--- config.mk ---
export PLATFORM = asap7
export DESIGN_NAME = wishbone_arbiter
export DESIGN_NICKNAME = d
export VERILOG_FILES = /design/src/rtl/wishbone_arbiter.sv
export SDC_FILE = /design/constraint.sdc
export NUM_CORES = 1
export LEC_CHECK = 0
export BUFFER_PORTS_ARGS = -buffer_cell BUFx2_ASAP7_75t_R
export CAP_MARGIN = 25
export CORE_MARGIN = 2.5
export CORE_UTILIZATION = 41
export CORNER = TC
export CTS_BUF_LIST = BUFx2_ASAP7_75t_R BUFx4_ASAP7_75t_R BUFx8_ASAP7_75t_R
export CTS_CLUSTER_DIAMETER = 5
export DETAILED_ROUTE_END_ITERATION = 8
export PLACE_DENSITY_LB_ADDON = 0.08
export SLEW_MARGIN = 20
export SYNTH_ARGS = -nofsm -noshare
export SYNTH_HDL_FRONTEND = slang
export SYNTH_SLANG_ARGS = --single-unit
--- constraint.sdc ---
# times in ps, capacitances in fF
create_clock -name clk -period 341 [get_ports clk]
set_input_delay 68.2 -clock clk [delete_from_list [all_inputs] [get_ports clk]]
set_output_delay 68.2 -clock clk [all_outputs]
set_load 2 [all_outputs]
--- src/rtl/wishbone_arbiter.sv ---
// wishbone_arbiter
//   Two-master, one-slave Wishbone arbiter. Master 0 is the CPU data side and
//   master 1 is the instruction side. A master keeps the bus for its whole cyc
//   window. When both masters request at once, the one not granted last wins.
//   There is always at least one idle cycle between two ownerships.
//
// Optional feature (compile-time macro WB_ARB_TIMEOUT_EN):
//   A watchdog that pulses the owner's err for one cycle after TIMEOUT
//   stalled cycles without ack. When the macro is undefined, m0_err_o and
//   m1_err_o are tied to 0.
//
// Parameters:
//   AW      address width
//   DW      data width (sel is DW/8 bits)
//   TIMEOUT stalled cycles before err (watchdog only), 2..65535
//
// Ports:
//   clk, rst                 clock, asynchronous active-low reset
//   m0_*_i / m0_*_o          master 0 request in, response out
//   m1_*_i / m1_*_o          master 1 request in, response out
//   s_*_o / s_data_i/s_ack_i slave request out, slave response in
//   grant_o                  one-hot owner (01 = m0, 10 = m1, 00 = idle)

module wishbone_arbiter #(
  parameter int AW      = 32,
  parameter int DW      = 32,
  parameter int TIMEOUT = 255
) (
  input  logic            clk,
  input  logic            rst,
  input  logic [AW-1:0]   m0_addr_i,
  input  logic [DW-1:0]   m0_data_i,
  input  logic            m0_we_i,
  input  logic [DW/8-1:0] m0_sel_i,
  input  logic            m0_stb_i,
  input  logic            m0_cyc_i,
  output logic [DW-1:0]   m0_data_o,
  output logic            m0_ack_o,
  output logic            m0_err_o,
  input  logic [AW-1:0]   m1_addr_i,
  input  logic [DW-1:0]   m1_data_i,
  input  logic            m1_we_i,
  input  logic [DW/8-1:0] m1_sel_i,
  input  logic            m1_stb_i,
  input  logic            m1_cyc_i,
  output logic [DW-1:0]   m1_data_o,
  output logic            m1_ack_o,
  output logic            m1_err_o,
  output logic [AW-1:0]   s_addr_o,
  output logic [DW-1:0]   s_data_o,
  output logic            s_we_o,
  output logic [DW/8-1:0] s_sel_o,
  output logic            s_stb_o,
  output logic            s_cyc_o,
  input  logic [DW-1:0]   s_data_i,
  input  logic            s_ack_i,
  output logic [1:0]      grant_o
);

  // The state encoding is also the one-hot grant, so grant_o is a plain register copy.
  typedef enum logic [1:0] {
    IDLE = 2'b00,
    OWN0 = 2'b01,
    OWN1 = 2'b10
  } state_t;

  state_t state, state_next;
  logic   last;

  // Reject an out-of-range watchdog length at elaboration.
  if (TIMEOUT < 2 || TIMEOUT > 65535) begin : g_bad_timeout
    $error("wishbone_arbiter: TIMEOUT must be in 2..65535");
  end

  // State register. 'last' records the master granted most recently. It resets
  // to 1 so that master 0 wins the first tie.
  always_ff @(posedge clk or negedge rst) begin
    if (!rst) begin
      state <= IDLE;
      last  <= 1'b1;
    end else begin
      state <= state_next;
      if (state == IDLE && state_next == OWN0) last <= 1'b0;
      if (state == IDLE && state_next == OWN1) last <= 1'b1;
    end
  end

  // Next-state logic. The current owner is never preempted. It keeps the bus
  // until it drops cyc.
  always_comb begin
    state_next = state;
    unique case (state)
      IDLE: begin
        if (m0_cyc_i && m1_cyc_i) state_next = last ? OWN0 : OWN1;
        else if (m0_cyc_i)        state_next = OWN0;
        else if (m1_cyc_i)        state_next = OWN1;
      end
      OWN0:    if (!m0_cyc_i) state_next = IDLE;
      OWN1:    if (!m1_cyc_i) state_next = IDLE;
      default: state_next = IDLE;
    endcase
  end

  // Output routing depends only on the registered state. In IDLE there is no
  // path from any master's cyc to the slave, and a stray slave ack is dropped.
  always_comb begin
    s_addr_o  = '0;
    s_data_o  = '0;
    s_we_o    = 1'b0;
    s_sel_o   = '0;
    s_stb_o   = 1'b0;
    s_cyc_o   = 1'b0;
    m0_data_o = '0;
    m0_ack_o  = 1'b0;
    m1_data_o = '0;
    m1_ack_o  = 1'b0;
    unique case (state)
      OWN0: begin
        s_addr_o  = m0_addr_i;
        s_data_o  = m0_data_i;
        s_we_o    = m0_we_i;
        s_sel_o   = m0_sel_i;
        s_stb_o   = m0_stb_i;
        s_cyc_o   = m0_cyc_i;
        m0_data_o = s_data_i;
        m0_ack_o  = s_ack_i;
      end
      OWN1: begin
        s_addr_o  = m1_addr_i;
        s_data_o  = m1_data_i;
        s_we_o    = m1_we_i;
        s_sel_o   = m1_sel_i;
        s_stb_o   = m1_stb_i;
        s_cyc_o   = m1_cyc_i;
        m1_data_o = s_data_i;
        m1_ack_o  = s_ack_i;
      end
      default: ;
    endcase
  end

  assign grant_o = state;

`ifdef WB_ARB_TIMEOUT_EN
  localparam int CW = $clog2(TIMEOUT + 1);
  localparam logic [CW-1:0] WD_TERM = CW'(TIMEOUT - 1);

  logic [CW-1:0] wd_count;
  logic          wd_hit;

  // A late ack in the terminal cycle takes priority over err.
  assign wd_hit = (state != IDLE) && s_stb_o && !s_ack_i && (wd_count == WD_TERM);

  // The watchdog counts stalled strobe cycles. It restarts on ack, on an idle
  // strobe, on an ownership change, and after each err pulse, so err repeats
  // every TIMEOUT cycles while the slave stays silent.
  always_ff @(posedge clk or negedge rst) begin
    if (!rst) begin
      wd_count <= '0;
    end else if (state_next != state || !s_stb_o || s_ack_i || wd_hit) begin
      wd_count <= '0;
    end else begin
      wd_count <= wd_count + CW'(1);
    end
  end

  assign m0_err_o = wd_hit && (state == OWN0);
  assign m1_err_o = wd_hit && (state == OWN1);
`else
  assign m0_err_o = 1'b0;
  assign m1_err_o = 1'b0;
`endif

endmodule

==> reports/qor.csv, run 1 <==
stage,metric,value,unit
outcome,status,"finished, violations left",
outcome,violations,negative setup slack,
synth,netlist_area,36.6,um^2
clock_tree,tritoncts,built,
placed_design,gp_congestion,0.569,
sta,hold_violations,0,
layout,drive_gt1_frac,0.902,
critical_path,path_class,reg2out,
synth,ys_seq_area_frac,0.0311,
sta,relSlewSlack,0.558,
sta,worst_pin_slew,142,ps
routing,final_antenna_net_count,0,
synth,yosysTopAreaCellShare,0.335,
layout,ff_latch_area,1.14,um^2
layout,fillers,539,
clock_tree,path_clk_slew,9,ps
critical_path,end_kind,primary output,
routing,via_per_inst,6.54,
clock_tree,clock_path_buffers,2,
clock_tree,root_buffer,BUFx2,
die,die_h,14.4,um
layout,final_area,57.8,um^2
layout,layout.cells.most_common,BUFx2,
routing,drt_wl_total,1920,um
global_route,grt_overflow_total,0,
sta,fmax,2810,MHz
sta,finalClockSkew,1.15,ps
layout,multiInputGateArea,29.4,um^2
routing,routedWlPerCell,2.77,um
power,power_leakage,55.6,nW
layout,nNetsFinal,802,
synth,syn_avg_cell_area,0.108,um^2
power,powerDensity,8100,mW/mm^2
sta,maxSlewViolCount,0,
die,coreArea,86.3,um^2
synth,ys_types,20,
hold_path,hold_path_class,in2async,
critical_path,cp-start-kind,register,
routing,vias,4525,
clock_tree,cts_htree_levels,1,
clock_tree,worstSkewPairLatency,34,ps
layout,diodes,0,
global_route,grt_pass1_wl,2690,um
synth,synthTopCellsByArea,"AND2x2 33%, AO22x2 28%, AND3x1 11%, BUFx6f 6.0%, AND3x2 5.6%",
synth,synthArstFlopShare,1.00,
die,fp.dieW,14.4,um
sta,rsz0062_at_grt,false,
sta,fin_crit,356,ps
critical_path,crit_fanout,108,
flow_run,cap_violations,0,
global_route,track_usage,0.104,
clock_tree,post-cts-setup-buffers,0,
synth,synthFlopType,DFFASRHQNx1,
sta,setup_viol,65,
synth,yosysWarnings,1,
routing,dr.pass1.iters,4,
layout,area_delta_synth_final,58.0,%
clock_tree,cts_sinks,3,
sta,fin_ws,-15.4,ps
routing,drt_iter0_markers,151,
synth,synthesis.instances,340,
clock_tree,cts-resized-gates,0,
critical_path,worstPathArrival,288,ps
die,die_area,209,um^2
die,rows,34,
power,peakVddDrop,3.03,mV
sta,holdWs,25.3,ps
global_route,grt_max_degree,109,
routing,drcViolationCount,0,
sta,fin_tns_setup,-448,ps
layout,fin_util,0.670,
die,initial_utilization,0.424,
clock_tree,cts_buffers,3,
placed_design,place_area,57.3,um^2
layout,final_cell_mix,"319 x BUFx2, 140 x AND2x2, 71 x AO22x2",
sta,timing.final.crit_share,1.05,
die,io_pins,318,
placed_design,post-dp-hpwl,1640,um
global_route,grt_pass1_vias,4513,
critical_path,worstPathRequired,273,ps
synth,ys_seq_elements,3,
placed_design,port-buffer-count,315,
critical_path,r2r_setup_slack,110,ps
synth,synth_top_area_cell,AND2x2,
clock_tree,cts_hold_buf,0,
==> state kept, by name, summed over array words and instances, names as in the netlist <==
name / cells
last: 1
grant_o: 2
==> power by group <==
group          switching [mW]  internal [mW]
clock network         0.00538         0.0117
registers             0.00389         0.0135
logic                   0.205          0.229
total                   0.214          0.254
==> cell usage after synthesis (2+ instances only) <==
cell type	n
NAND2x1	2
BUFx12f	5
BUFx3	6
AO22x2	71
DFFASRHQNx1	3
AND3x1	47
BUFx6f	15
AND3x2	20
AND2x2	140
BUFx2	21
==> path summary, 6_finish.rpt <==
kind / end / start / cells past startpoint
setup / recovery: s_addr_o[27] / grant_o[0] / 4
max in group asynchronous: last / rst / 1
hold / removal: grant_o[1] / rst / 1
hold reg to reg: last / last / 2
min in group clk: last / m0_cyc_i / 3
setup reg to reg: grant_o[1] / grant_o[1] / 3
==> critical path, cell delays in order (launching register included) <==
cell,delay (ps)
DFFASRHQNx1,72
BUFx10,45
AND2x2,49
AO22x2,26
BUFx2,23
==> per-layer routing <==
metal	up-vias	wire length (um)	track usage
M1	1743	-	-
M2	2125	484	0.152
M3	478	656	0.154
M4	177	463	0.125
M5	2	313	0.0998
M6	0	0	0
M7	-	0	0
==> layout make-up <==
cell class                      count  share of cell area
Tie cell                            5             0.00379
Timing Repair Buffer              325               0.424
Tap cell                           68              0.0343
Inverter                            3             0.00404
Multi-Input combinational cell    284               0.509
Clock buffer                        4             0.00505
Sequential cell                     3              0.0197
==> metrics by stage <==
| step | setup slack (ps) | std cells | power (mW) |
|---|---|---|---|
| global placement | 41.4 | 688 | 0.450 |
| CTS | 1.15 | 692 | 0.471 |
| detailed placement | 39.5 | 688 | 0.452 |
| global route | 2.09 | 692 | 0.491 |
| finish | -15.4 | 692 | 0.468 |
| floorplan | 111 | 343 | 0.349 |
==> cells by family after synthesis <==
family	after synthesis	share of synthesized area
and+or+nand+nor	211	0.515
AOI/OAI and AO/OA	73	0.290
buffers and inverters	51	0.161
DFF	3	0.0311
other	2	0.00239
(Power assumes the default switching activity.)
==> inputs of run 2 (changes only) <==
--- a/config.mk
+++ b/config.mk
@@ -5,10 +5,11 @@
 export SDC_FILE = /design/constraint.sdc
 export NUM_CORES = 1
 export LEC_CHECK = 0
+export ABC_AREA = 1
 export BUFFER_PORTS_ARGS = -buffer_cell BUFx2_ASAP7_75t_R
 export CAP_MARGIN = 25
 export CORE_MARGIN = 2.5
-export CORE_UTILIZATION = 41
+export CORE_UTILIZATION = 32
 export CORNER = TC
 export CTS_BUF_LIST = BUFx2_ASAP7_75t_R BUFx4_ASAP7_75t_R BUFx8_ASAP7_75t_R
 export CTS_CLUSTER_DIAMETER = 5
==> run 2 against run 1 <==
Effect of this change: register-to-register slack gained 6 ps; via count shrank 17%; largest power group unchanged; the flow now finishes without violations; largest cell class is now buffers; first-iteration DRC count shrank 38%.
==> reports/qor.csv, run 2 <==
stage,metric,value,unit,change
placed_design,gp_congestion,0.613,,was 0.569
sta,finalClockSkew,1.21,ps,was 1.15 ps
sta,setup_viol,0,,was 65
routing,routedWlPerCell,3.24,um,was 2.77 um
sta,rsz0062_at_grt,false,,unchanged
synth,ys_types,18,,was 20
critical_path,end_kind,primary output,,unchanged
routing,via_per_inst,6.68,,was 6.54
layout,fillers,421,,was 539
synth,syn_avg_cell_area,0.116,um^2,was 0.108 um^2
global_route,grt_pass1_wl,2430,um,was 2690 um
sta,hold_violations,0,,unchanged
placed_design,port-buffer-count,315,,unchanged
synth,ys_seq_area_frac,0.0515,,was 0.0311
critical_path,worstPathArrival,263,ps,was 288 ps
layout,drive_gt1_frac,0.826,,was 0.902
die,coreArea,66.9,um^2,was 86.3 um^2
routing,final_antenna_net_count,0,,unchanged
critical_path,rr_endpoint,last,,was grant_o[1]
outcome,status,completed,,"was finished, violations left"
die,fp.dieW,13.3,um,was 14.4 um
synth,synth_top_area_cell,AO22x2,,was AND2x2
clock_tree,worstSkewPairLatency,34,ps,about the same
clock_tree,cts_htree_levels,1,,unchanged
sta,maxSlewViolCount,0,,unchanged
layout,nNetsFinal,679,,was 802
power,peakVddDrop,5.26,mV,was 3.03 mV
synth,netlist_area,22.1,um^2,was 36.6 um^2
synth,yosysMostFrequentCell,AO22x2,,was AND2x2
synth,yosysWarnings,1,,unchanged
power,power_leakage,45.1,nW,was 55.6 nW
routing,drt_iter0_markers,94,,was 151
critical_path,path_class,reg2out,,unchanged
synth,synthTopCellsByArea,"AO22x2 46%, AND3x1 26%, BUFx6f 5.9%, DFFASRHQNx1 5.1%, BUFx2 4.0%",,"was AND2x2 33%, AO22x2 28%, AND3x1 11%, BUFx6f 6.0%, AND3x2 5.6%"
layout,largest_register_ffs,2,,unchanged
clock_tree,cts_sinks,3,,unchanged
placed_design,dp_slack,45.1,ps,was 39.5 ps
clock_tree,root_buffer,BUFx2,,unchanged
clock_tree,path_clk_slew,9,ps,about the same
routing,vias,3748,,"was 4,525"
power,powerDensity,15400,mW/mm^2,was 8100 mW/mm^2
sta,fmax,3020,MHz,was 2810 MHz
critical_path,ff2ff_path_depth,4,,was 3
synth,synthTopCellsByCount,"70 x AO22x2, 66 x AND3x1, 12 x BUFx2",,"was 140 x AND2x2, 71 x AO22x2, 47 x AND3x1"
flow_run,cap_violations,0,,unchanged
synth,yosysTopAreaCellShare,0.462,,was 0.335
layout,ff_latch_area,1.14,um^2,unchanged
global_route,grt_pass1_vias,3500,,"was 4,513"
hold_path,hold_path_class,in2async,,unchanged
critical_path,cp-start-kind,register,,unchanged
clock_tree,clock_path_buffers,2,,unchanged
sta,relSlewSlack,0.715,,was 0.558
die,rows,30,,was 34
synth,synthesis.instances,190,,was 340
clock_tree,tritoncts,built,,unchanged
routing,drt_wl_total,1820,um,was 1920 um
die,die_area,177,um^2,was 209 um^2
critical_path,startpoint,grant_o[1],,was grant_o[0]
die,die_h,13.3,um,was 14.4 um
layout,final_cell_mix,"318 x BUFx2, 70 x AO22x2, 66 x AND3x1",,"was 319 x BUFx2, 140 x AND2x2, 71 x AO22x2"
sta,timing.final.crit_share,0.970,,was 1.05
layout,layout.cells.most_common,BUFx2,,unchanged
die,initial_utilization,0.330,,was 0.424
synth,ys_seq_elements,3,,unchanged
placed_design,post-dp-hpwl,1660,um,was 1640 um
clock_tree,cts_buffers,3,,unchanged
routing,drcViolationCount,0,,unchanged
critical_path,worstPathRequired,273,ps,about the same
critical_path,r2r-start,grant_o[0],,was grant_o[1]
sta,fin_tns_setup,0,ps,was -448 ps
sta,fin_ws,10.1,ps,was -15.4 ps
sta,worst_pin_slew,91.2,ps,was 142 ps
sta,fin_crit,331,ps,was 356 ps
clock_tree,cts_hold_buf,0,,unchanged
layout,area_delta_synth_final,110,%,was 58.0%
critical_path,crit_fanout,17,,was 108
routing,dr.pass1.iters,5,,was 4
global_route,grt_max_degree,36,,was 109
critical_path,r2r_setup_slack,116,ps,was 110 ps
global_route,track_usage,0.114,,was 0.104
global_route,grt_overflow_total,0,,unchanged
synth,synthArstFlopShare,1.00,,unchanged
synth,synthFlopType,DFFASRHQNx1,,unchanged
die,io_pins,318,,unchanged
layout,multiInputGateArea,17.5,um^2,was 29.4 um^2
layout,diodes,0,,unchanged
run 2: cell count changes after synthesis, moves of 2 or more:
cell | before | now
BUFx12f | 5 | 0
AND2x2 | 140 | 1
NOR2x2 | 0 | 2
INVx1 | 1 | 4
BUFx3 | 6 | 9
BUFx2 | 21 | 12
BUFx6f | 15 | 9
AND3x1 | 47 | 66
OAI21x1 | 0 | 5
AND3x2 | 20 | 0
run 2: cells by family (layout without fill, tap and decap cells):
group / count (synthesis) / count (layout) / synth area share
and+or+nand+nor: 71 / 71 / 0.286
other: 2 / 5 / 0.00396
buffers and inverters: 36 / 344 / 0.152
AOI/OAI and AO/OA: 78 / 78 / 0.506
DFF: 3 / 3 / 0.0515
run 2: worst max-delay path by stage:
stage | endpoint | slack (ps)
global placement | s_addr_o[14] | 47
finish | s_data_o[13] | 10
detailed placement | s_addr_o[14] | 45
floorplan | s_addr_o[0] | 96
global route | s_data_o[20] | 0.1
CTS | s_addr_o[14] | 7
run 2: what timing repair did:
item / 4_1_cts / 5_1_grt
resized for setup: 0 / 1
setup buffers: 0 / 4
endpoints found under the hold margin: 0 / 0
setup endpoints to repair: 0 / 8
run 2: critical path: stages, from the launching register on:
cell,delay (ps)
DFFASRHQNx1,85
NOR2x2,51
BUFx6f,37
AO22x2,29
BUFx2,22
run 2: report_power, final:
group	switching (mW)	total (mW)	internal [mW]
Clock	0.00504	0.0167	0.0117
Sequential	0.00956	0.0264	0.0169
Combinational	0.340	0.671	0.331
run 2: final cells by class:
class / count / share of cell area
Inverter: 6 / 0.00819
Tie cell: 5 / 0.00473
Multi-Input combinational cell: 149 / 0.378
Tap cell: 60 / 0.0378
Timing Repair Buffer: 334 / 0.540
Clock buffer: 4 / 0.00630
Sequential cell: 3 / 0.0246
run 2: metrics by stage:
step	utilization	hold slack, ps	cell area, um^2	total power, mW	instances
2_1_floorplan	-	41.5	22.2	0.457	193
3_3_place_gp	0.682	57.4	45.6	0.691	553
3_5_place_dp	0.682	58.0	45.6	0.695	553
4_1_cts	0.686	25.8	45.9	0.713	557
5_1_grt	0.692	25.5	46.3	0.746	561
6_report	0.692	26.0	46.3	0.714	561
run 2: layer usage:
metal  up-vias  global-route usage  wire (um)
M7           -                   0          0
M6           0                   0          0
M5           0               0.107        307
M4         189               0.138        437
M3         444               0.177        624
M2        1752               0.161        446
M1        1363                   -          -
==> inputs of run 3 (changes only) <==
==> constraint.sdc (replaced) <==
# times in ps, capacitances in fF
create_clock -name clk -period 413 [get_ports clk]
set_input_delay 82.6 -clock clk [delete_from_list [all_inputs] [get_ports clk]]
set_output_delay 82.6 -clock clk [all_outputs]
set_load 2 [all_outputs]
==> run 3 against run 2 <==
Effect of this change: design area shrank 1.9%; critical path depth grew 1; sequential cell count is the same; register-to-register slack gained 78 ps; combinational power shrank 21%; hold slack gained 15 ps; power shrank 20%; largest power group unchanged; sequential power shrank 19%; largest cell class unchanged; final cell count shrank 1.4%; first-iteration DRC count grew 16%.
==> reports/qor.csv, run 3 (synthesized netlist as in run 2, its figures left out) <==
stage,metric,value,unit,change
outcome,status,completed,,unchanged
routing,dr.pass1.iters,4,,was 5
placed_design,post-dp-hpwl,1630,um,was 1660 um
layout,fillers,447,,was 421
sta,maxSlewViolCount,0,,unchanged
sta,fin_crit,367,ps,
routing,final_antenna_net_count,0,,unchanged
placed_design,dp_slack,83.4,ps,was 45.1 ps
power,power_leakage,43.5,nW,was 45.1 nW
routing,via_per_inst,6.58,,was 6.68
critical_path,critPathTopFamily,flip-flops,,unchanged
layout,final_cell_mix,"319 x BUFx2, 70 x AO22x2, 66 x AND3x1",,"was 318 x BUFx2, 70 x AO22x2, 66 x AND3x1"
clock_tree,cts-resized-gates,0,,unchanged
die,initial_utilization,0.330,,unchanged
sta,fmax,2730,MHz,
layout,area_delta_synth_final,105,%,was 110%
layout,diodes,0,,unchanged
critical_path,path_cells,INVx6 -> NOR2x2 -> BUFx6f -> AO22x2 -> BUFx2,,was NOR2x2 -> BUFx6f -> AO22x2 -> BUFx2
flow_run,cap_violations,0,,unchanged
critical_path,slowest_delay,86,ps,was 85 ps
routing,vias,3637,,"was 3,748"
power,total_power,0.568,mW,was 0.714 mW
critical_path,path_class,reg2out,,unchanged
sta,setup_viol,0,,unchanged
clock_tree,worstSkewPairLatency,34,ps,about the same
critical_path,worstPathArrival,284,ps,was 263 ps
clock_tree,tritoncts,built,,unchanged
global_route,track_usage,0.112,,was 0.114
power,powerDensity,12500,mW/mm^2,"was 15,400 mW/mm^2"
critical_path,rr_endpoint,grant_o[1],,was last
layout,nNetsFinal,671,,was 679
critical_path,path_buf_inv,3,,was 2
sta,relSlewSlack,0.677,,was 0.715
placed_design,port-buffer-count,315,,unchanged
clock_tree,cts_htree_levels,1,,unchanged
clock_tree,post-cts-setup-buffers,0,,unchanged
critical_path,cp-start-kind,register,,unchanged
layout,fin_util,0.678,,was 0.692
sta,timing.final.crit_share,0.888,,
routing,drt_wl_total,1780,um,was 1820 um
power,peakVddDrop,4.19,mV,was 5.26 mV
routing,drcViolationCount,0,,unchanged
sta,fin_tns_setup,0,ps,unchanged
placed_design,gp_congestion,0.615,,was 0.613
critical_path,r2r_setup_slack,194,ps,was 116 ps
layout,largest_register_ffs,2,,unchanged
die,fp.dieW,13.3,um,unchanged
die,die_area,177,um^2,unchanged
global_route,grt_max_degree,36,,unchanged
die,rows,30,,unchanged
die,coreArea,66.9,um^2,unchanged
sta,hold_violations,0,,unchanged
sta,rsz0062_at_grt,false,,unchanged
clock_tree,path_clk_slew,9,ps,about the same
layout,drive_gt1_frac,0.824,,was 0.826
hold_path,hold_path_class,in2async,,unchanged
global_route,grt_pass1_wl,2370,um,was 2430 um
layout,layout.cells.most_common,BUFx2,,unchanged
die,die_h,13.3,um,unchanged
critical_path,end_kind,primary output,,unchanged
clock_tree,cts_sinks,3,,unchanged
sta,holdWs,40.7,ps,was 26.0 ps
sta,worst_pin_slew,103,ps,was 91.2 ps
global_route,grt_overflow_total,0,,unchanged
critical_path,critPathSlowestCell,DFFASRHQNx1,,unchanged
die,io_pins,318,,unchanged
clock_tree,clock_path_buffers,2,,unchanged
clock_tree,root_buffer,BUFx2,,unchanged
critical_path,worstPathRequired,330,ps,was 273 ps
clock_tree,cts_hold_buf,0,,unchanged
clock_tree,cts_buffers,3,,unchanged
sta,fin_ws,46.2,ps,was 10.1 ps
critical_path,ff2ff_path_depth,3,,was 4
global_route,grt_pass1_vias,3419,,"was 3,500"
routing,routedWlPerCell,3.21,um,was 3.24 um
routing,drt_iter0_markers,109,,was 94
critical_path,crit_fanout,31,,was 17
sta,finalClockSkew,1.16,ps,was 1.21 ps
critical_path,r2r-start,grant_o[1],,was grant_o[0]
## run 3: cell type report
cell class	count	area, um^2	area share
Clock buffer	4	0.292	0.00642
Inverter	6	0.379	0.00835
Multi-Input combinational cell	149	17.5	0.386
Tap cell	60	1.75	0.0385
Tie cell	5	0.219	0.00482
Timing Repair Buffer	326	24.1	0.531
Sequential cell	3	1.14	0.0251
## run 3: routing by layer
| metal | wire length, um | track usage | part of all wire | vias up |
|---|---|---|---|---|
| M4 | 457 | 0.143 | 0.26 | 196 |
| M3 | 607 | 0.172 | 0.34 | 432 |
| M6 | 0 | 0 | 0 | 0 |
| M2 | 414 | 0.156 | 0.23 | 1662 |
| M5 | 295 | 0.104 | 0.17 | 0 |
| M1 | - | - | - | 1347 |
| M7 | 0 | 0 | 0 | - |
## run 3: worst reg2reg max path: stages (launching register included)
cell and delay [ps]:
DFFASRHQNx1 86, NOR2x2 60, INVx1 35, OAI21x1 17
## run 3: through the flow
step / cell area, um^2 / std cells
floorplan: 22.2 / 193
global placement: 45.1 / 549
detailed placement: 45.1 / 549
CTS: 45.4 / 553
global route: 45.4 / 553
finish: 45.4 / 553
## run 3: worst max path at each step
stage,depth (start not counted),endpoint,slack [ps],start
floorplan,5,s_addr_o[0],154,grant_o[1]
global placement,5,s_data_o[5],86,grant_o[1]
detailed placement,5,s_data_o[5],83,grant_o[1]
CTS,5,s_data_o[5],44,grant_o[1]
global route,4,s_addr_o[0],36,grant_o[1]
finish,5,s_data_o[20],46,grant_o[1]
## run 3: where the power goes
group	switching, mW	internal (mW)
combinational	0.275	0.258
sequential	0.00743	0.0139
clock	0.00430	0.00963
total	0.286	0.282
